[src/rtl/pipe_sequencer.sv]
// Pipe obstacle handshake sequencer: requests one pipe sweep at a time, spaces sweeps
// by a frame gap, keeps a saturating BCD score and halts on collision. HISCORE_EN adds a high-score register.
module pipe_sequencer #(
  parameter int GAP_FRAMES  = 30,
  parameter int REQ_TIMEOUT = 4,
  parameter int SCORE_MAX   = 99
) (
  input  logic       clk,
  input  logic       resetGame,
  input  logic       start,
  input  logic       collision,
  input  logic [9:0] x,
  input  logic [8:0] y,
  input  logic       pipefinish,
  input  logic       addscore,
  output logic       updatepipe,
  output logic       playing,
  output logic       gameover,
  output logic       stall,
  output logic [3:0] score_ones,
  output logic [3:0] score_tens
`ifdef HISCORE_EN
  ,
  output logic [3:0] hiscore_ones,
  output logic [3:0] hiscore_tens
`endif
);

  typedef enum logic [2:0] {
    S_IDLE,
    S_REQ,
    S_RUN,
    S_REL,
    S_GAP,
    S_OVER
  } state_t;

  state_t     state;
  state_t     state_next;
  logic       frame_hit;
  logic       frame_hit_q;
  logic       start_q;
  logic       add_q;
  logic       frame_tick;
  logic       start_rise;
  logic       add_rise;
  logic [7:0] frame_cnt;
  logic [8:0] frame_cnt_inc;
  logic       in_game;
  logic [6:0] score_val;

  // The last visible pixel of a frame marks one frame tick.
  assign frame_hit     = (x == 10'd639) && (y == 9'd479);
  assign frame_tick    = frame_hit && !frame_hit_q;
  assign start_rise    = start && !start_q;
  assign add_rise      = addscore && !add_q;
  assign frame_cnt_inc = {1'b0, frame_cnt} + 9'd1;
  assign in_game       = (state == S_REQ) || (state == S_RUN) ||
                         (state == S_REL) || (state == S_GAP);
  assign score_val     = 7'(score_tens) * 7'd10 + 7'(score_ones);

  // NOTE: every variable assigned in always_comb gets a default first so no latch is inferred.
  always_comb begin
    state_next = state;
    case (state)
      S_IDLE:  if (start_rise) state_next = S_REQ;
      S_REQ:   if (!pipefinish) state_next = S_RUN;
      S_RUN:   if (pipefinish) state_next = S_REL;
      S_REL:   state_next = S_GAP;
      S_GAP:   if (frame_tick && frame_cnt == 8'(GAP_FRAMES - 1)) state_next = S_REQ;
      S_OVER:  if (start_rise) state_next = S_REQ;
      default: state_next = S_IDLE;
    endcase
    if (collision && in_game) state_next = S_OVER;
  end

  // NOTE: sequential state uses non-blocking assignments so every register samples pre-edge values.
  always_ff @(posedge clk) begin
    if (resetGame) begin
      state       <= S_IDLE;
      frame_hit_q <= 1'b0;
      start_q     <= 1'b0;
      add_q       <= 1'b0;
      frame_cnt   <= 8'd0;
      updatepipe  <= 1'b0;
      playing     <= 1'b0;
      gameover    <= 1'b0;
      stall       <= 1'b0;
    end else begin
      state       <= state_next;
      frame_hit_q <= frame_hit;
      start_q     <= start;
      add_q       <= addscore;
      updatepipe  <= (state_next == S_REQ) || (state_next == S_RUN);
      playing     <= (state_next == S_REQ) || (state_next == S_RUN) ||
                     (state_next == S_REL) || (state_next == S_GAP);
      gameover    <= (state_next == S_OVER);

      // One shared frame counter, restarted on every state change.
      if (state_next != state) frame_cnt <= 8'd0;
      else if (frame_tick && frame_cnt != 8'hFF) frame_cnt <= frame_cnt_inc[7:0];

      if (state == S_REQ && state_next == S_REQ && frame_tick &&
          frame_cnt_inc >= 9'(REQ_TIMEOUT))
        stall <= 1'b1;
    end
  end

  always_ff @(posedge clk) begin
    if (resetGame) begin
      score_ones <= 4'd0;
      score_tens <= 4'd0;
    end else if (start_rise && (state == S_IDLE || state == S_OVER)) begin
      score_ones <= 4'd0;
      score_tens <= 4'd0;
    end else if (add_rise && state == S_RUN && score_val < 7'(SCORE_MAX)) begin
      if (score_ones == 4'd9) begin
        score_ones <= 4'd0;
        score_tens <= score_tens + 4'd1;
      end else begin
        score_ones <= score_ones + 4'd1;
      end
    end
  end

`ifdef HISCORE_EN
  logic [6:0] hiscore_val;
  assign hiscore_val = 7'(hiscore_tens) * 7'd10 + 7'(hiscore_ones);

  // Score is frozen in S_OVER, so comparing there equals comparing on entry.
  always_ff @(posedge clk) begin
    if (resetGame) begin
      hiscore_ones <= 4'd0;
      hiscore_tens <= 4'd0;
    end else if (state == S_OVER && score_val > hiscore_val) begin
      hiscore_ones <= score_ones;
      hiscore_tens <= score_tens;
    end
  end
`endif

endmodule

[config.mk]
export PLATFORM = ihp-sg13g2
export DESIGN_NAME = pipe_sequencer
export DESIGN_NICKNAME = d
export VERILOG_FILES = /design/src/rtl/pipe_sequencer.sv
export SDC_FILE = /design/constraint.sdc
export NUM_CORES = 1
export LEC_CHECK = 0
export BUFFER_PORTS_ARGS = -buffer_cell sg13g2_buf_2
export CORE_UTILIZATION = 25
export CTS_BUF_LIST = sg13g2_buf_4
export DETAILED_ROUTE_END_ITERATION = 10
export HOLD_SLACK_MARGIN = 0.12
export PLACE_DENSITY = 0.38
export SLEW_MARGIN = 15
export SYNTH_ARGS = -nofsm -noshare
export SYNTH_HDL_FRONTEND = slang
export SYNTH_SLANG_ARGS = --single-unit
[constraint.sdc]
create_clock -name clk -period 3.1 [get_ports clk]
set_input_delay 0.465 -clock clk [delete_from_list [all_inputs] [get_ports clk]]
set_output_delay 0.465 -clock clk [all_outputs]
set_load 0.02 [all_outputs]
==> results.json, run 1 <==
{
  "clk-insertion-delay-late_ps": 200,
  "floorplan.io_pins": 37,
  "port-buffer-count": 36,
  "start_util_pct": 26.21,
  "yosys.cell_types.count": 30,
  "fp.dieW_um": 141.3,
  "timing.critical_path.to_type": "flop",
  "ys_top_cells_by_count": "dfrbpq_1, nor2_1, nand2_1",
  "fin_worst_hold_slack_ps": 291.1,
  "cap_violations": 0,
  "grt-ovfl-total": 0,
  "gp_routability_congestion": 0.4355,
  "ir_drop_v": 0.003099,
  "worst_path_max_delay_cell": "a221oi_1",
  "placed_area_um2": 3328,
  "yosysTopAreaCell": "dfrbpq_1",
  "timing.max_slew.rel_slack_pct": 80.72,
  "number_of_cts_inserted_buffers": 5,
  "worstMarginPinSlew_ps": 483.5,
  "yosysMostFrequentCell": "dfrbpq_1",
  "post_synth_xor_area_fraction_pct": 4.624,
  "setup-violations-final": 0,
  "timing.hold.worst_endpoint": "stall",
  "crit_path_max_incr_delay_ps": 460,
  "postLayoutCellArea_um2": 3411,
  "critical-path-top-delay-family": "compound AO/OA/AOI/OAI gates",
  "die-area_um2": 19970,
  "synth_flop_cell": "dfrbpq_1",
  "wirelength_um": 5460,
  "p_total_w": 0.0006952,
  "remaining_drc_errors": 0,
  "netlist.area_leader.share_pct": 45.09,
  "critPathMaxFanout": 8,
  "clk_tree_root_cell": "buf_4",
  "critical_path_buf_inv_count": 2,
  "fill_cells": 750,
  "worst_hold_path_type": "reg -> reg",
  "dominant_combinational_cell_family_by_area_after_synthesis": "simple AND/OR/NAND/NOR gates",
  "diodes": 0,
  "holdPathStages": 2,
  "fanout_violations": 0,
  "setup.reg_to_reg.worst_slack_ps": 1370,
  "path_class": "reg -> reg",
  "rows": 27,
  "timing.reg2reg.worst_path_depth": 7,
  "final_layout_net_count": 280,
  "cts_tree": "done",
  "global_route_wire_length_before_repair_um": 8870,
  "final_layout_size_suffix_gt1_share_pct": 17.25,
  "largest_net_degree_at_the_start_of_global_routing": 9,
  "static-leakage-power_nw": 465.2,
  "status": "completed",
  "drt-pass1-iter-count": 4,
  "r2r-end": "frame_cnt[0]",
  "postSynthCellCount": 187,
  "final_max_slew_viol_count": 0,
  "clock_sink_count": 26,
  "synthToLayoutAreaGrowth_pct": 20.74,
  "start_point_of_the_worst_hold_path": "stall",
  "ctsHoldBuffers": 0,
  "cts_htree_levels": 2,
  "grt_pass1_vias": 1454,
  "fp.coreArea_um2": 10780,
  "finClkSkew_ps": 4.389,
  "groute.usage.overall_pct": 3.955,
  "cp.required_ps": 3180,
  "synthSimpleGateAreaFrac_pct": 36.61,
  "synthesized_area_per_cell_um2": 15.11,
  "rsz0062_at_grt": "false",
  "critical_path.reg2reg.startpoint": "state[0]",
  "clkSlewWorstSetupHoldPaths_ps": 50,
  "final_period_utilization_pct": 55.93,
  "synthesis.yosys.warnings": 1,
  "drt_iter0_drc": 68,
  "beginning_of_the_critical_path": "state[0]",
  "drt.antenna.violating_nets": 0,
  "final.min_clock_period_ps": 1734,
  "well_tap_count": 0,
  "die_height_um": 141.3,
  "powerDensity_nw_per_um2": 203.8,
  "post-cts-setup-buffers": 0,
  "setup_total_negative_slack_ps": 0,
  "start_kind": "flop",
  "wire_length_per_cell_after_detailed_routing_um": 21.41,
  "yosys-top-cells-area": "dfrbpq_1, nor2_1, nand2_1, a21oi_1, and2_1",
  "yosys-mux-area-fraction_pct": 1.285,
  "synthesized_area_fraction_occupied_by_ao_oa_aoi_and_oai_cells_pct": 8.797,
  "via_count": 1392,
  "worstPathCellList": "buf_1, inv_1, nor3_1, nor4_1, a21oi_1, a221oi_1, and3_1",
  "dp_hpwl_um": 4328,
  "synth.ff_latch_count": 26,
  "grt_antenna_before_repair": 0,
  "achievable-frequency_mhz": 576.8,
  "vias_per_cell": 5.459,
  "max_root_sink_buffers": 2,
  "worst_ep_arrival_time_ps": 1820,
  "ys_seq_area_share_pct": 45.09,
  "combined_area_of_all_synthesized_cells_um2": 2825,
  "timing_hold_violations_final": 0,
  "cts_repair_resize_count": 0
}
[metal layers]
metal / GRT usage [%] / routed length, µm / up-vias / share of wire (%)
Metal4: 0 / 65 / 2 / 1.2
Metal3: 6.317 / 2394 / 19 / 44
Metal5: 0 / 4 / - / 0.073
Metal1: - / - / 783 / -
Metal2: 9.911 / 2995 / 588 / 55
[placed cells by master (no fill, tap or decap), types with 7 or more instances in the layout]
cell type / count
tiehi: 26
o21ai_1: 9
buf_2: 36
dfrbpq_1: 26
nand4_1: 8
inv_1: 9
nor2b_1: 7
nor3_1: 9
nor2_1: 21
buf_1: 7
and2_1: 10
nand2_1: 13
nand3_1: 9
a21oi_1: 10
nand2b_1: 8
[worst max path at each step]
stage,to,slack (ps),depth (start not counted)
after CTS,frame_cnt[0],1310,7
after global routing,frame_cnt[0],1130,7
after detailed placement,frame_cnt[0],1180,7
final,frame_cnt[0],1370,7
after floorplan,frame_cnt[4],1540,6
after global placement,frame_cnt[0],1220,7
[through the flow]
stage	setup WS (ps)	instances	util, %
3_5_place_dp	1177	248	30.88
2_1_floorplan	1543	212	-
6_report	1366	255	31.65
3_3_place_gp	1223	248	30.88
4_1_cts	1308	255	31.65
5_1_grt	1126	255	31.65
[where the power goes]
group / internal, W / switching, W
Sequential: 0.000466 / 0.00000488
Clock: 0.0000618 / 0.0000796
Combinational: 0.0000340 / 0.0000482
[logic make-up after synthesis]
family | after synthesis
AO/OA/AOI/OAI | 25
XOR/XNOR | 9
buffers and inverters | 14
flip-flops | 26
multiplexers | 2
other | 1
AND/OR/NAND/NOR | 110
[cell type report]
cell class / count / area [µm²] / area share, %
Tie cell: 26 / 188.7 / 5.532
Sequential cell: 26 / 1274 / 37.34
Inverter: 7 / 38.10 / 1.117
Clock inverter: 2 / 10.89 / 0.3191
Clock buffer: 5 / 72.58 / 2.128
Multi-Input combinational cell: 146 / 1450 / 42.50
Timing Repair Buffer: 43 / 377.4 / 11.06
[worst reg2reg max path, delay by kind of cell (launching register included)]
family,cells,stage delay [ps]
DFF,1,220
buffers and inverters,2,240
AOI/OAI and AO/OA,2,610
and+or+nand+nor,3,540
[registers in the layout, indices dropped and copies added (netlist names)]
signal / count
frame_cnt: 8
start_q: 1
updatepipe: 1
score_tens: 4
state: 3
playing: 1
frame_hit_q: 1
gameover: 1
add_q: 1
stall: 1
score_ones: 4
No activity file was read; power rests on OpenSTA's default activity.
==> run 2: changes to the inputs <==
==> constraint.sdc (replaced) <==
create_clock -name clk -period 1.8 [get_ports clk]
set_input_delay 0.27 -clock clk [delete_from_list [all_inputs] [get_ports clk]]
set_output_delay 0.27 -clock clk [all_outputs]
set_load 0.02 [all_outputs]
==> results.json, run 2 (synthesis gave the netlist of run 1 again) <==
{
  "status": "completed",
  "placed_area_um2": 3349,
  "synthToLayoutAreaGrowth_pct": 21.52,
  "cts_repair_resize_count": 0,
  "timing.reg2reg.worst_path_depth": 7,
  "via_count": 1438,
  "cts_tree": "done",
  "p_total_w": 0.001204,
  "critical-path-top-delay-family": "simple AND/OR/NAND/NOR gates",
  "powerDensity_nw_per_um2": 350.6,
  "share_seq_of_total_power_pct": 67.6,
  "rows": 27,
  "clkSlewWorstSetupHoldPaths_ps": 50,
  "cts_htree_levels": 2,
  "finClkSkew_ps": 3.693,
  "drt_iter0_drc": 112,
  "mostFrequentLayoutCells": "buf_2, dfrbpq_1, tiehi",
  "setup_total_negative_slack_ps": 0,
  "fp.coreArea_um2": 10780,
  "ir_drop_v": 0.001671,
  "final_common_cell": "buf_2",
  "clock_sink_count": 26,
  "post_route_core_utilization_pct": 31.85,
  "dp_hpwl_um": 4395,
  "setup.reg_to_reg.worst_slack_ps": 280,
  "cap_violations": 0,
  "start_kind": "flop",
  "start_util_pct": 26.21,
  "timing.hold.worst_endpoint": "start_q",
  "worstPathCellList": "nand3_1, nor4_1, nand3_1, a21oi_1, a221oi_1, buf_1, and3_1",
  "max_flop_register": "frame_cnt",
  "die_height_um": 141.3,
  "worst_hold_path_type": "in -> reg",
  "ctsHoldBuffers": 0,
  "static-leakage-power_nw": 467.5,
  "wire_length_per_cell_after_detailed_routing_um": 22.18,
  "start_point_of_the_worst_hold_path": "start",
  "switching_power_w": 0.0002331,
  "final_layout_net_count": 283,
  "fp.dieW_um": 141.3,
  "remaining_drc_errors": 0,
  "setup_slack_ps": 277.3,
  "worst_path_most_repeated_cell": "nand3_1",
  "worstMarginPinSlew_ps": 283.6,
  "largestRegisters": "frame_cnt: 8 flops, score_ones: 4 flops, score_tens: 4 flops",
  "critical_path.reg2reg.startpoint": "frame_cnt[2]",
  "final.min_clock_period_ps": 1523,
  "drt-pass1-iter-count": 4,
  "r2r-end": "frame_cnt[6]",
  "number_of_cts_inserted_buffers": 5,
  "clk-insertion-delay-late_ps": 200,
  "postLayoutCellArea_um2": 3433,
  "cp.required_ps": 1890,
  "critPathMaxFanout": 8,
  "flip_flop_count_of_the_largest_register_all_copies_and_words_added": 8,
  "rsz0062_at_grt": "false",
  "groute.usage.overall_pct": 4.011,
  "clk_tree_root_cell": "buf_4",
  "worst_path_max_delay_cell": "nor4_1",
  "path_class": "reg -> reg",
  "crit_path_max_incr_delay_ps": 270,
  "timing_hold_violations_final": 0,
  "diodes": 0,
  "holdPathStages": 2,
  "critical_path_buf_inv_count": 1,
  "vias_per_cell": 5.574,
  "grt_pass1_vias": 1453,
  "post-place-ws_ps": 206.9,
  "gp_routability_congestion": 0.4355,
  "fanout_violations": 0,
  "clock_power_share_pct": 20.3,
  "p_comb_share_pct": 12.2,
  "port-buffer-count": 36,
  "grt-ovfl-total": 0,
  "achievable-frequency_mhz": 656.7,
  "well_tap_count": 0,
  "setup-violations-final": 0,
  "largest_net_degree_at_the_start_of_global_routing": 9,
  "final_layout_size_suffix_gt1_share_pct": 17.05,
  "die-area_um2": 19970,
  "final_max_slew_viol_count": 0,
  "swShare_pct": 19.37,
  "worst_ep_arrival_time_ps": 1610,
  "final_period_utilization_pct": 84.60,
  "p_int_w": 0.0009700,
  "beginning_of_the_critical_path": "frame_cnt[2]",
  "global_route_wire_length_before_repair_um": 8942,
  "drt.antenna.violating_nets": 0,
  "grt_antenna_before_repair": 0,
  "timing.max_slew.rel_slack_pct": 88.69,
  "timing.critical_path.to_type": "flop",
  "floorplan.io_pins": 37,
  "post-cts-setup-buffers": 0,
  "wirelength_um": 5722,
  "max_root_sink_buffers": 2
}
==> run 2: changes by cell type in the layout (fill, tap and decap cells not counted) <==
cell	change
buf_1	+3
==> run 2: worst reg2reg max path, delay by kind of cell, from the launching register on <==
family / cells / stage delay [ps]
flip-flops: 1 / 230
AO/OA/AOI/OAI: 2 / 320
AND/OR/NAND/NOR: 4 / 700
buffers and inverters: 1 / 170
==> run 2: worst max-delay path by stage <==
stage | end | cells past startpoint
3_3_place_gp | frame_cnt[0] | 8
2_1_floorplan | frame_cnt[4] | 6
4_1_cts | frame_cnt[6] | 7
5_1_grt | frame_cnt[0] | 8
3_5_place_dp | frame_cnt[6] | 8
6_report | frame_cnt[6] | 7
==> run 2: through the flow <==
stage,hold slack (ps),instances
floorplan,322.1,212
global placement,276.1,251
detailed placement,274.6,251
CTS,210.6,258
global route,201.5,258
finish,221.8,258
==> run 2: final cells by class <==
type,count,area (µm²)
clock buffers,5,72.58
clock inverters,2,10.89
repair buffers,46,399.2
tie cells,26,188.7
multi-input cells,146,1450
fillers,736,7345
inverters,7,38.10
flip-flops and latches,26,1274
==> run 2: metal layers <==
layer,track usage (%),routed length (µm),share of wire (%)
Metal4,0,76,1.3
Metal5,0,0,0
Metal2,9.935,3149,55
Metal3,6.495,2496,44
==> run 2: power by group through the flow <==
stage	registers [W]	logic, W	clock network [W]
final	0.000813	0.000146	0.000244
after global routing	0.000813	0.000164	0.000287
after CTS	0.000812	0.000146	0.000261
after detailed placement	0.000825	0.000144	0
after global placement	0.000826	0.000148	0
after floorplan	0.000824	0.0000934	0
==> run 3: changes to the inputs <==
--- a/config.mk
+++ b/config.mk
@@ -10,7 +10,7 @@
 export CTS_BUF_LIST = sg13g2_buf_4
 export DETAILED_ROUTE_END_ITERATION = 10
 export HOLD_SLACK_MARGIN = 0.12
-export PLACE_DENSITY = 0.38
+export PLACE_DENSITY = 0.4
 export SLEW_MARGIN = 15
 export SYNTH_ARGS = -nofsm -noshare
 export SYNTH_HDL_FRONTEND = slang
==> constraint.sdc (replaced) <==
create_clock -name clk -period 1.3 [get_ports clk]
set_input_delay 0.195 -clock clk [delete_from_list [all_inputs] [get_ports clk]]
set_output_delay 0.195 -clock clk [all_outputs]
set_load 0.02 [all_outputs]
==> results.json, run 3 (synthesis gave the netlist of run 1 again) <==
{
  "switching_power_w": 0.0003336,
  "critPathMaxFanout": 8,
  "setup.reg_to_reg.worst_slack_ps": 50,
  "worstSetupEndpoint": "frame_cnt[6]",
  "timing_hold_violations_final": 0,
  "cts_htree_levels": 2,
  "mostFrequentLayoutCells": "buf_2, buf_1, tiehi",
  "groute.usage.overall_pct": 4.209,
  "timing.critical_path.to_type": "flop",
  "well_tap_count": 0,
  "grt_antenna_before_repair": 0,
  "final_period_utilization_pct": 96.49,
  "remaining_drc_errors": 0,
  "flip_flop_count_of_the_largest_register_all_copies_and_words_added": 8,
  "setup-violations-final": 0,
  "routed-wl-metal3_um": 2708,
  "grt-ovfl-total": 0,
  "setup_slack_ps": 45.63,
  "final_layout_size_suffix_gt1_share_pct": 20.34,
  "r2r-end": "frame_cnt[6]",
  "wl_metal2_um": 3084,
  "p_int_w": 0.001382,
  "grt_pass1_vias": 1523,
  "finClkSkew_ps": 2.651,
  "final_layout_net_count": 320,
  "critical_path.reg2reg.startpoint": "state[0]",
  "global_route_wire_length_before_repair_um": 9331,
  "setup_total_negative_slack_ps": 0,
  "final_max_slew_viol_count": 0,
  "largest_net_degree_at_the_start_of_global_routing": 9,
  "rows": 27,
  "fp.coreArea_um2": 10780,
  "powerDensity_nw_per_um2": 455.4,
  "die-area_um2": 19970,
  "timing.reg2reg.worst_path_depth": 9,
  "worst_ep_arrival_time_ps": 1340,
  "worstMarginPinSlew_ps": 202.7,
  "fill_cells": 731,
  "wirelength_um": 5854,
  "clkSlewWorstSetupHoldPaths_ps": 50,
  "drt.antenna.violating_nets": 0,
  "largestRegisters": "frame_cnt: 8 flops, score_ones: 4 flops, score_tens: 4 flops",
  "port-buffer-count": 36,
  "register_area_um2": 1279,
  "swShare_pct": 19.44,
  "metal4WireLength_um": 61,
  "p_comb_share_pct": 14.9,
  "via_count": 1495,
  "final.min_clock_period_ps": 1254,
  "achievable-frequency_mhz": 797.2,
  "worst_hold_path_type": "in -> reg",
  "status": "completed",
  "post-place-ws_ps": -53.59,
  "rsz0062_at_grt": "true",
  "start_util_pct": 26.21,
  "fanout_violations": 0,
  "share_seq_of_total_power_pct": 65.7,
  "max_root_sink_buffers": 2,
  "cts_tree": "done",
  "wire_length_per_cell_after_detailed_routing_um": 19.84,
  "clock_power_share_pct": 19.5,
  "diodes": 0,
  "max_flop_register": "frame_cnt",
  "static-leakage-power_nw": 447.8,
  "floorplan.io_pins": 37,
  "fp.dieW_um": 141.3,
  "path_class": "reg -> reg",
  "synthToLayoutAreaGrowth_pct": 33.40,
  "vias_per_cell": 5.068,
  "clock_sink_count": 26,
  "die_height_um": 141.3,
  "cp.required_ps": 1380,
  "number_of_cts_inserted_buffers": 5,
  "footprint_of_the_multi_input_gates_um2": 1493,
  "beginning_of_the_critical_path": "state[0]",
  "drt-pass1-iter-count": 4,
  "ir_drop_v": 0.003283,
  "cap_violations": 0,
  "clk-insertion-delay-late_ps": 190,
  "drt_iter0_drc": 77,
  "dp_hpwl_um": 4593,
  "start_kind": "flop",
  "gp_routability_congestion": 0.5494,
  "clk_tree_root_cell": "buf_4",
  "timing.max_slew.rel_slack_pct": 91.92,
  "top_sig_layer": "Metal4"
}
[run 3: cell count changes in the layout (fill, tap and decap cells not counted)]
cell | before | now
buf_1 | 10 | 41
buf_2 | 36 | 41
buf_4 | 5 | 6
dfrbpq_1 | 26 | 23
dfrbpq_2 | 0 | 3
inv_1 | 9 | 8
inv_2 | 0 | 1
nor2b_1 | 7 | 5
nor2b_2 | 1 | 3
nor3_1 | 9 | 7
nor3_2 | 0 | 2
nor4_1 | 5 | 3
nor4_2 | 1 | 3
[run 3: area by class of cell]
class / instances / share of cell area (%)
inverter: 7 / 1.059
sequential: 26 / 33.94
tie: 26 / 5.007
multi-input combinational: 146 / 39.62
timing repair buffer: 83 / 18.15
clock buffer: 5 / 1.926
clock inverter: 2 / 0.2889
[run 3: power groups by stage]
| stage | logic (W) | registers, W | clock network, W |
|---|---|---|---|
| global route | 0.000291 | 0.00113 | 0.000391 |
| finish | 0.000255 | 0.00113 | 0.000334 |
| global placement | 0.000246 | 0.00114 | 0 |
| floorplan | 0.000129 | 0.00114 | 0 |
| CTS | 0.000241 | 0.00112 | 0.000354 |
| detailed placement | 0.000239 | 0.00114 | 0 |
[run 3: how the worst min path moves through the flow]
stage                   from     to  depth (start not counted)
floorplan           addscore  add_q                          1
global placement       stall  stall                          2
detailed placement     stall  stall                          2
CTS                 addscore  add_q                          2
global route        addscore  add_q                          2
finish              addscore  add_q                          2
[run 3: metal layers]
| layer | up-vias | global-route usage (%) |
|---|---|---|
| Metal1 | 860 | - |
| Metal2 | 623 | 9.981 |
| Metal3 | 12 | 7.156 |
| Metal4 | 0 | 0 |
| Metal5 | - | 0 |
[run 3: timing repair]
action	CTS	global route
hold buffers	0	0
setup endpoints to repair	2	17
resized for setup	2	9
setup buffers	0	6
pin swaps	1	8
endpoints found under the hold margin	0	0
[run 3: stage by stage]
step	hold slack (ps)	power [W]	std cells	instance area (µm²)	util, %
after CTS	142.7	0.001720	289	3685	34.19
final	155.9	0.001716	295	3769	34.97
after floorplan	285.1	0.001270	212	3006	-
after detailed placement	285.2	0.001380	282	3589	33.30
after global routing	134.0	0.001809	295	3769	34.97
after global placement	279.7	0.001387	282	3589	33.30
[run 3: worst max-delay path, stage by stage, from the launching register on]
cell      delay, ps
dfrbpq_2        210
buf_1            70
buf_2            90
inv_1            40
nor3_1           50
nor4_2          160
a21oi_1          70
a221oi_1        180
buf_4           160
and3_1          110
